--- config.mk ---
export PLATFORM = asap7
export DESIGN_NAME = dmem_responder_flat
export DESIGN_NICKNAME = d
export VERILOG_FILES = /design/src/rtl/dmem_pkg.sv /design/src/rtl/dmem_responder_if.sv /design/src/rtl/dmem_array.sv /design/src/rtl/dmem_responder.sv /design/src/flat_wrapper.sv
export SDC_FILE = /design/constraint.sdc
export NUM_CORES = 2
export LEC_CHECK = 0
export ABC_AREA = 0
export BUFFER_PORTS_ARGS = -buffer_cell BUFx2_ASAP7_75t_R
export CAP_MARGIN = 15
export CORE_MARGIN = 1.2
export CORE_UTILIZATION = 50
export CORNER = TC
export DETAILED_ROUTE_END_ITERATION = 6
export HOLD_SLACK_MARGIN = 15.0
export PLACE_DENSITY = 0.68
export SLEW_MARGIN = 20
export SYNTH_ARGS = -nofsm -noshare
export SYNTH_HDL_FRONTEND = slang
export SYNTH_HIERARCHICAL = 1
export SYNTH_MINIMUM_KEEP_SIZE = 0
export SYNTH_SLANG_ARGS = --single-unit
--- constraint.sdc ---
# times in ps, capacitances in fF
create_clock -name CLK -period 1260 [get_ports CLK]
set_clock_uncertainty 5 [all_clocks]
set_input_delay 63 -clock CLK [delete_from_list [all_inputs] [get_ports CLK]]
set_output_delay 63 -clock CLK [all_outputs]
set_load 0.5 [all_outputs]
--- src/rtl/dmem_pkg.sv ---
// Shared types and constants for the MEM-stage data-memory responder.
// Included by dmem_array, dmem_responder and their interface users.
package dmem_pkg;

  localparam int WORD_W   = 32;
  localparam int MAX_WAIT = 15;

  typedef enum logic [1:0] {
    IDLE,
    WAIT,
    RESP
  } dmem_state_t;

  typedef struct packed {
    logic              we;
    logic [WORD_W-1:0] addr;
    logic [WORD_W-1:0] wdata;
  } dmem_req_t;

endpackage

--- src/rtl/dmem_responder_if.sv ---
// Request/response bundle between the MEM stage (master) and the
// data-memory responder (slave).
interface dmem_responder_if;
  import dmem_pkg::*;

  logic              req_valid;
  logic              req_we;
  logic [WORD_W-1:0] req_addr;
  logic [WORD_W-1:0] req_wdata;
  logic              req_ready;
  logic              rsp_valid;
  logic [WORD_W-1:0] rsp_rdata;
  logic              rsp_err;
  logic              mem_stall;

  modport master (
    output req_valid, req_we, req_addr, req_wdata,
    input  req_ready, rsp_valid, rsp_rdata, rsp_err, mem_stall
  );

  modport slave (
    input  req_valid, req_we, req_addr, req_wdata,
    output req_ready, rsp_valid, rsp_rdata, rsp_err, mem_stall
  );

endinterface

--- src/rtl/dmem_array.sv ---
// DEPTH x 32 word storage: synchronous write, asynchronous read.
// Kept separate so it can be swapped for an SRAM macro.
module dmem_array
  import dmem_pkg::*;
#(
  parameter int DEPTH = 64,
  localparam int IDX_W = $clog2(DEPTH)
) (
  input  logic              clk,
  input  logic              we,
  input  logic [IDX_W-1:0]  idx,
  input  logic [WORD_W-1:0] wdata,
  output logic [WORD_W-1:0] rdata
);

  logic [WORD_W-1:0] mem [DEPTH];

  always_ff @(posedge clk) begin
    if (we) mem[idx] <= wdata;
  end

  assign rdata = mem[idx];

endmodule

--- src/rtl/dmem_responder.sv ---
// MEM-stage data-memory responder: wait states, range/alignment check.
// DMEM_POSTED_WRITE_EN: stores bypass the wait states.
module dmem_responder
  import dmem_pkg::*;
#(
  parameter int DEPTH       = 64,
  parameter int WAIT_CYCLES = 2
) (
  input  logic             CLK,
  input  logic             reset,
  dmem_responder_if.slave  bus
);

  localparam int IDX_W = $clog2(DEPTH);
  localparam int WC    = (WAIT_CYCLES > MAX_WAIT) ? MAX_WAIT : WAIT_CYCLES;
  localparam logic [3:0] WAIT_INIT = (WC == 0) ? 4'd0 : 4'(WC - 1);

`ifdef DMEM_POSTED_WRITE_EN
  localparam bit POSTED = 1'b1;
`else
  localparam bit POSTED = 1'b0;
`endif

  dmem_state_t       state, state_d;
  logic [3:0]        cnt, cnt_d;
  dmem_req_t         req_q, cur;
  logic              err, wr_en, to_resp, accept;
  logic [IDX_W-1:0]  idx;
  logic [WORD_W-1:0] rd_word;
  logic              rsp_valid_q, rsp_err_q;
  logic [WORD_W-1:0] rsp_rdata_q;

  // In IDLE the live request is used so zero-wait and posted paths
  // can complete at the accepting edge.
  always_comb begin
    cur = req_q;
    if (state == IDLE) begin
      cur.we    = bus.req_we;
      cur.addr  = bus.req_addr;
      cur.wdata = bus.req_wdata;
    end
  end

  assign err = (|cur.addr[1:0]) | (|cur.addr[WORD_W-1:IDX_W+2]);
  assign idx = cur.addr[IDX_W+1:2];

  always_comb begin
    state_d = state;
    cnt_d   = cnt;
    to_resp = 1'b0;
    accept  = 1'b0;
    unique case (state)
      IDLE: begin
        if (bus.req_valid) begin
          accept = 1'b1;
          if (WC == 0 || (POSTED && bus.req_we)) begin
            state_d = RESP;
            to_resp = 1'b1;
          end else begin
            state_d = WAIT;
            cnt_d   = WAIT_INIT;
          end
        end
      end
      WAIT: begin
        if (cnt == 4'd0) begin
          state_d = RESP;
          to_resp = 1'b1;
        end else begin
          cnt_d = cnt - 4'd1;
        end
      end
      RESP:    state_d = IDLE;
      default: state_d = IDLE;
    endcase
  end

  assign wr_en = to_resp & cur.we & ~err & reset;

  dmem_array #(.DEPTH(DEPTH)) u_array (
    .clk   (CLK),
    .we    (wr_en),
    .idx   (idx),
    .wdata (cur.wdata),
    .rdata (rd_word)
  );

  always_ff @(posedge CLK or negedge reset) begin
    if (!reset) begin
      state       <= IDLE;
      cnt         <= 4'd0;
      req_q       <= '0;
      rsp_valid_q <= 1'b0;
      rsp_rdata_q <= '0;
      rsp_err_q   <= 1'b0;
    end else begin
      state       <= state_d;
      cnt         <= cnt_d;
      rsp_valid_q <= to_resp;
      if (accept) req_q <= cur;
      if (to_resp) begin
        rsp_rdata_q <= (!cur.we && !err) ? rd_word : '0;
        rsp_err_q   <= err;
      end
    end
  end

  assign bus.req_ready = (state == IDLE) & reset;
  assign bus.rsp_valid = rsp_valid_q;
  assign bus.rsp_rdata = rsp_rdata_q;
  assign bus.rsp_err   = rsp_err_q;
  assign bus.mem_stall = bus.req_valid & ~rsp_valid_q;

endmodule
--- src/flat_wrapper.sv ---
// flat-port wrapper written by rule: the top's interface ports become plain ports
module dmem_responder_flat import dmem_pkg::*;
#(
  parameter int DEPTH       = 64,
  parameter int WAIT_CYCLES = 2
)
  (CLK, reset, bus_req_valid, bus_req_we, bus_req_addr, bus_req_wdata, bus_req_ready, bus_rsp_valid, bus_rsp_rdata, bus_rsp_err, bus_mem_stall);
  dmem_responder_if bus_i ();
  input  logic CLK;
  input  logic reset;
  input wire logic [$bits(bus_i.req_valid)-1:0] bus_req_valid;
  input wire logic [$bits(bus_i.req_we)-1:0] bus_req_we;
  input wire logic [$bits(bus_i.req_addr)-1:0] bus_req_addr;
  input wire logic [$bits(bus_i.req_wdata)-1:0] bus_req_wdata;
  output wire logic [$bits(bus_i.req_ready)-1:0] bus_req_ready;
  output wire logic [$bits(bus_i.rsp_valid)-1:0] bus_rsp_valid;
  output wire logic [$bits(bus_i.rsp_rdata)-1:0] bus_rsp_rdata;
  output wire logic [$bits(bus_i.rsp_err)-1:0] bus_rsp_err;
  output wire logic [$bits(bus_i.mem_stall)-1:0] bus_mem_stall;
  assign bus_i.req_valid = bus_req_valid;
  assign bus_i.req_we = bus_req_we;
  assign bus_i.req_addr = bus_req_addr;
  assign bus_i.req_wdata = bus_req_wdata;
  assign bus_req_ready = bus_i.req_ready;
  assign bus_rsp_valid = bus_i.rsp_valid;
  assign bus_rsp_rdata = bus_i.rsp_rdata;
  assign bus_rsp_err = bus_i.rsp_err;
  assign bus_mem_stall = bus_i.mem_stall;
  dmem_responder #(.DEPTH(DEPTH), .WAIT_CYCLES(WAIT_CYCLES)) u_core (.CLK(CLK), .reset(reset), .bus(bus_i));
endmodule
# Word level (Yosys, flattened, before mapping)
# Memory sizes are Yosys's and may differ from the RTL's.
# Cells that the tools add are included.
# word_totals
reg_bits,105
ramBits,2048
out_inout_bits,36
memories,1
# mem_list
memory,depth,width,read_ports,rd_clocked_by_memory_dff,wr,line,rtl
u_core.u_array.mem,64,32,1,0,1,dmem_array.sv:16,logic [WORD_W-1:0] mem [DEPTH];
# op_classes
addsub,1
eq_ne,4
mux,14
n_bitwise,8
reduce_logical,10
# op_table
op,count
65-bit two-way mux,1
32-bit two-way mux,1
24-bit OR reduction,1
4-bit two-way mux,2
4-bit one-hot mux with 2 select lines,1
1-bit two-way mux,6
1-bit bitwise AND,5
4-bit zero test,1
2-bit two-way mux,2
2-bit != test (second input constant),2
2-bit one-hot mux with 2 select lines,1
4-bit by 1-bit subtractor with 4-bit output (second input constant),1
3-bit AND reduction,1
2-bit by 1-bit == test with 1-bit output (second input constant),1
1-bit zero test,2
2-bit zero test,1
2-bit by 1-bit != test with 1-bit output (second input constant),1
1-bit NOT,2
2-bit AND reduction,1
2-bit nonzero test,1
2-bit OR reduction,1
1-bit logical AND,1
1-bit bitwise OR,1

# Logic depth before layout (Yosys ltp)
# logic_depth
word_depth,9
mapped_depth,19

# Modules after synthesis
# The synthesis kept the hierarchy.
# modules_own_cells
mod,n_inst,cells_per_inst,area_per_inst_um2
dmem_array,1,9650,1310.057
dmem_responder,1,509,77.216

# Worst setup path before layout
# No wires, ideal clock.
# synth_path
path_kind,register -> register
from,reg u_core.state[1]
to,"reg u_core.rsp_rdata_q[27], in the netlist u_core/bus.rsp_rdata[27]"
setup_ps,18.9
arrival_time_ps,529.6
t_required_ps,1236.1
setup_slack_ps,706.5
path_stages_with_launch,17
synth_period_minus_slack_ps,553.5
path_cell_list,DFFASRHQNx1 BUFx3 AND2x2 BUFx3 BUFx3 NOR2x1 AO21x1 BUFx6f BUFx6f BUFx2 BUFx2 BUFx2 OA211x2 OA221x2 NAND3x1 AND5x1 AO22x2
# synth_rtl
element,line,rtl
from (decl),dmem_responder.sv:24,"dmem_state_t state, state_d;"
from (signal assigned),dmem_responder.sv:97,state <= state_d;
to (signal assigned),dmem_responder.sv:102,rsp_rdata_q <= (!cur.we && !err) ? rd_word : '0;
to (decl),dmem_responder.sv:31,logic [WORD_W-1:0] rsp_rdata_q;

==> results.yml <==
outcome:
  status: "finished, final reports clean"
worst_setup_path:
  required_ps: 1353
  crit_buf_inv: 2
  cp_top_family: "simple AND/OR/NAND/NOR gates"
  cp_data_arrival_time_ps: 967
  cp_max_fo: 63
  end_kind: "register"
  critPathKind: "reg -> reg"
  slowest_delay_ps: 149
  crit_slowest_cell: "NAND2x1"
  path_common_cell: "BUFx6f"
  crit_chain: "AND2x2, NOR2x1, AO21x2, BUFx6f, NAND2x1, BUFx6f, OAI22x1, AO221x1, AO222x2, OR4x1, AND5x1, AO22x2"
  start_kind: "register"
power:
  p_sw_share_pct: 41.78
  power.net_switching_mw: 3.352
  vdd_drop_max_mv: 3.145
  pwr-share-clk_pct: 22.8
  powerDensity_mw_per_mm2: 5549
  power_frac_comb_pct: 51.3
  total_power_mw: 8.023
  seqPwrFrac_pct: 25.9
  power.leakage_nw: 1320
  cell_internal_pwr_mw: 4.670
run:
  cap_violations: 0
sta:
  drv_slew: 0
  finalSetupViolations: 0
  min_period_ps: 873.8
  relSlewSlack_pct: 13.40
  worstMarginPinSlew_ps: 277.1
  setup_ws_ps: 386.2
  max_freq_ghz: 1.144
  grt_setup_unrepaired: "no"
  finalCritPeriodShare_pct: 69.35
  hold_violations: 0
  fin_setup_tns_ps: 0
drt:
  wl_m3_mm: 19.66
  first_iter_violations: 2792
  m2_length_mm: 13.61
  antenna_left: 0
  wl_m4_mm: 6.156
  drt_pass1_iterations: 5
  totalWireLength_mm: 41.05
  vias: 98320
  drc: 0
  post_drt_via_cell_ratio: 9.253
  wl_per_cell_microns: 3.863
final_layout:
  fillers: 12500
  fin_nets: 10010
  syn2layout_area_growth_pct: 4.219
  insertedDiodeCount: 0
  drive_gt1_share_pct: 18.23
floorplan:
  initial_core_util_pct: 50.36
  fp.dieArea_sq_mm: 0.003033
  die_y_microns: 55.07
  io_pins: 104
  die_w_microns: 55.07
  fp-row-count: 194
  design.core.area_sq_mm: 0.002755
logic_synthesis:
  synth-seq-area-share_pct: 45.92
  synthFlopType: "DFFHQNx1"
  syn_avg_cell_area_sq_um: 0.1366
  ys_ff_latch: 2153
  yosysTopAreaCellShare_pct: 43.05
  synth_cells: 10160
  syn_area_sq_mm: 0.001387
  yosysWarnings: 34
  yosys.area.top_type: "DFFHQNx1"
  async_flop_share_pct: 4.877
  yosys-top-cells-area: "DFFHQNx1, AO21x1, NOR2x1"
  synthDistinctLibCells: 53
clock_network:
  postCtsHoldBufs: 333
  cts_resized: 0
  htree_levels: 3
  cts-root-buf: "BUFx16f"
  cts_setup_buffers: 0
  clk_latency_ps: 116
  clock_path_buffers: 3
  cts_tree: "built"
  numCtsBuffers: 112
  cts.clk_slew.worst_paths_ps: 24
  cts_sinks: 2153
global_route:
  grt-ovfl-total: 0
  grt_pass1_wl_mm: 56.50
  grt_pass1_vias: 83660
  track_usage_pct: 15.54
  grt_max_degree: 118
place:
  port_buffers: 103
  dp_hpwl_mm: 23.68
  gp_congestion: 0.6311
  pre_cts_ws_ps: 445.1
worst_hold_path:
  hp-class: "in -> reg"
[state kept, by name, indices dropped and copies added (netlist names)]
name                  cells
u_core/u_array/mem     2048
u_core/req_q             65
u_core/bus.rsp_rdata     32
u_core/cnt                4
u_core/state              2
u_core/bus.rsp_err        1
u_core/bus.rsp_valid      1
[through the flow]
step,area [sq um],hold WS [ps],utilization [%],cells
finish,1446,46.88,52.48,10630
CTS,1440,15.41,52.28,10610
floorplan,1392,36.84,-,10260
detailed placement,1351,54.08,49.04,10070
global placement,1351,54.34,49.03,10060
global route,1446,35.35,52.48,10630
[cell families (layout without fill, tap and decap cells)]
family	count (synthesis)	in the layout	synth area share (%)
buffers and inverters	1449	1228	7.374
other	1	105	0.003153
AND/OR/NAND/NOR	2931	2931	18.78
AO/OA/AOI/OAI	3625	3625	27.93
flip-flops	2153	2153	45.92
[Yosys cell counts, types with 3 or more instances]
cell	instances
AND2x2	267
AND2x4	3
AND3x1	89
AND4x1	19
AND5x1	33
AO211x2	5
AO21x1	2356
AO221x1	220
AO222x2	21
AO22x1	32
AO22x2	30
AO31x2	16
AO32x1	7
AOI211x1	20
AOI21x1	23
AOI221x1	7
AOI22x1	9
BUFx2	790
BUFx3	223
BUFx4f	9
BUFx5	6
BUFx6f	44
DFFASRHQNx1	105
DFFHQNx1	2048
INVx1	371
NAND2x1	99
NAND2x2	6
NAND3x1	12
NOR2x1	2160
OA211x2	133
OA21x2	58
OA221x2	4
OA222x2	76
OA22x2	246
OA33x2	19
OAI21x1	66
OAI22x1	275
OR2x2	46
OR3x1	139
OR4x1	51
[power by group through the flow]
| stage | clock, mW | combinational, mW | sequential, mW |
|---|---|---|---|
| 4_1_cts | 1.82 | 3.99 | 2.08 |
| 5_1_grt | 1.88 | 4.18 | 2.08 |
| 3_3_place_gp | 0 | 3.93 | 2.14 |
| 6_report | 1.83 | 4.12 | 2.08 |
| 2_1_floorplan | 0 | 3.04 | 2.14 |
| 3_5_place_dp | 0 | 3.93 | 2.15 |
[final cells by class]
cell class	count	area, sq um	share of cell area [%]
Clock buffer	190	62.01	4.289
Tap cell	584	17.03	1.178
Clock inverter	20	2.989	0.2067
Tie cell	105	4.593	0.3177
Timing Repair Buffer	643	57.08	3.948
Sequential cell	2153	637.0	44.06
Inverter	375	16.65	1.152
Multi-Input combinational cell	6556	648.4	44.85
[worst paths after layout]
path                               startpoint                        to  slack (ps)  depth (start not counted)
min                          bus_req_addr[27]          u_core/req_q[59]          47                          7
max in group asynchronous               reset  u_core/bus.rsp_rdata[25]        1122                          6
min in group asynchronous               reset           u_core/req_q[8]          59                          6
min reg2reg                u_core/bus.rsp_err        u_core/bus.rsp_err          57                          1
max reg2reg                   u_core/state[1]   u_core/bus.rsp_rdata[5]         386                         12
max                           u_core/state[1]   u_core/bus.rsp_rdata[5]         386                         12
[layout by cell type (no fill, tap or decap), types with 12 or more instances in the layout]
cell type    instances
BUFx2              460
OA211x2            133
AO21x1            2321
AOI211x1            20
AND5x1              33
NAND2x1             99
BUFx4f              21
OAI21x1             66
INVx1              370
NAND3x1             12
OR3x1              139
OA22x2             246
DFFHQNx1          2048
BUFx3              143
OA222x2             76
AO22x2              30
OR2x2               46
AO21x2              35
AND3x1              89
AND2x2             267
BUFx16f             13
TIEHIx1            105
OAI22x1            275
BUFx6f              45
OA33x2              19
AO222x2             21
AOI21x1             23
DFFASRHQNx1        105
OA21x2              58
INVx3               12
BUFx10              25
NOR2x1            2160
AO221x1            220
OR4x1               51
AND4x1              19
AO22x1              32
BUFx24             124
AO31x2              16
[worst reg2reg max path: stages, from the launching register on]
cell and delay [ps]:
DFFASRHQNx1 104, AND2x2 58, NOR2x1 23, AO21x2 66
BUFx6f 71, NAND2x1 212, BUFx6f 70, OAI22x1 54
AO221x1 51, AO222x2 56, OR4x1 39, AND5x1 22
AO22x2 26
[layer usage]
| layer | GRT usage [%] | share of wire, % | vias up |
|---|---|---|---|
| M5 | 3.585 | 3.7 | 30 |
| M3 | 31.99 | 48 | 8169 |
| M4 | 5.289 | 15 | 830 |
| M7 | 0.1884 | 0.14 | - |
| M6 | 0.01412 | 0.10 | 8 |
| M2 | 34.88 | 33 | 54990 |
| M1 | - | - | 34300 |
No activity file was read; power rests on OpenSTA's default activity.
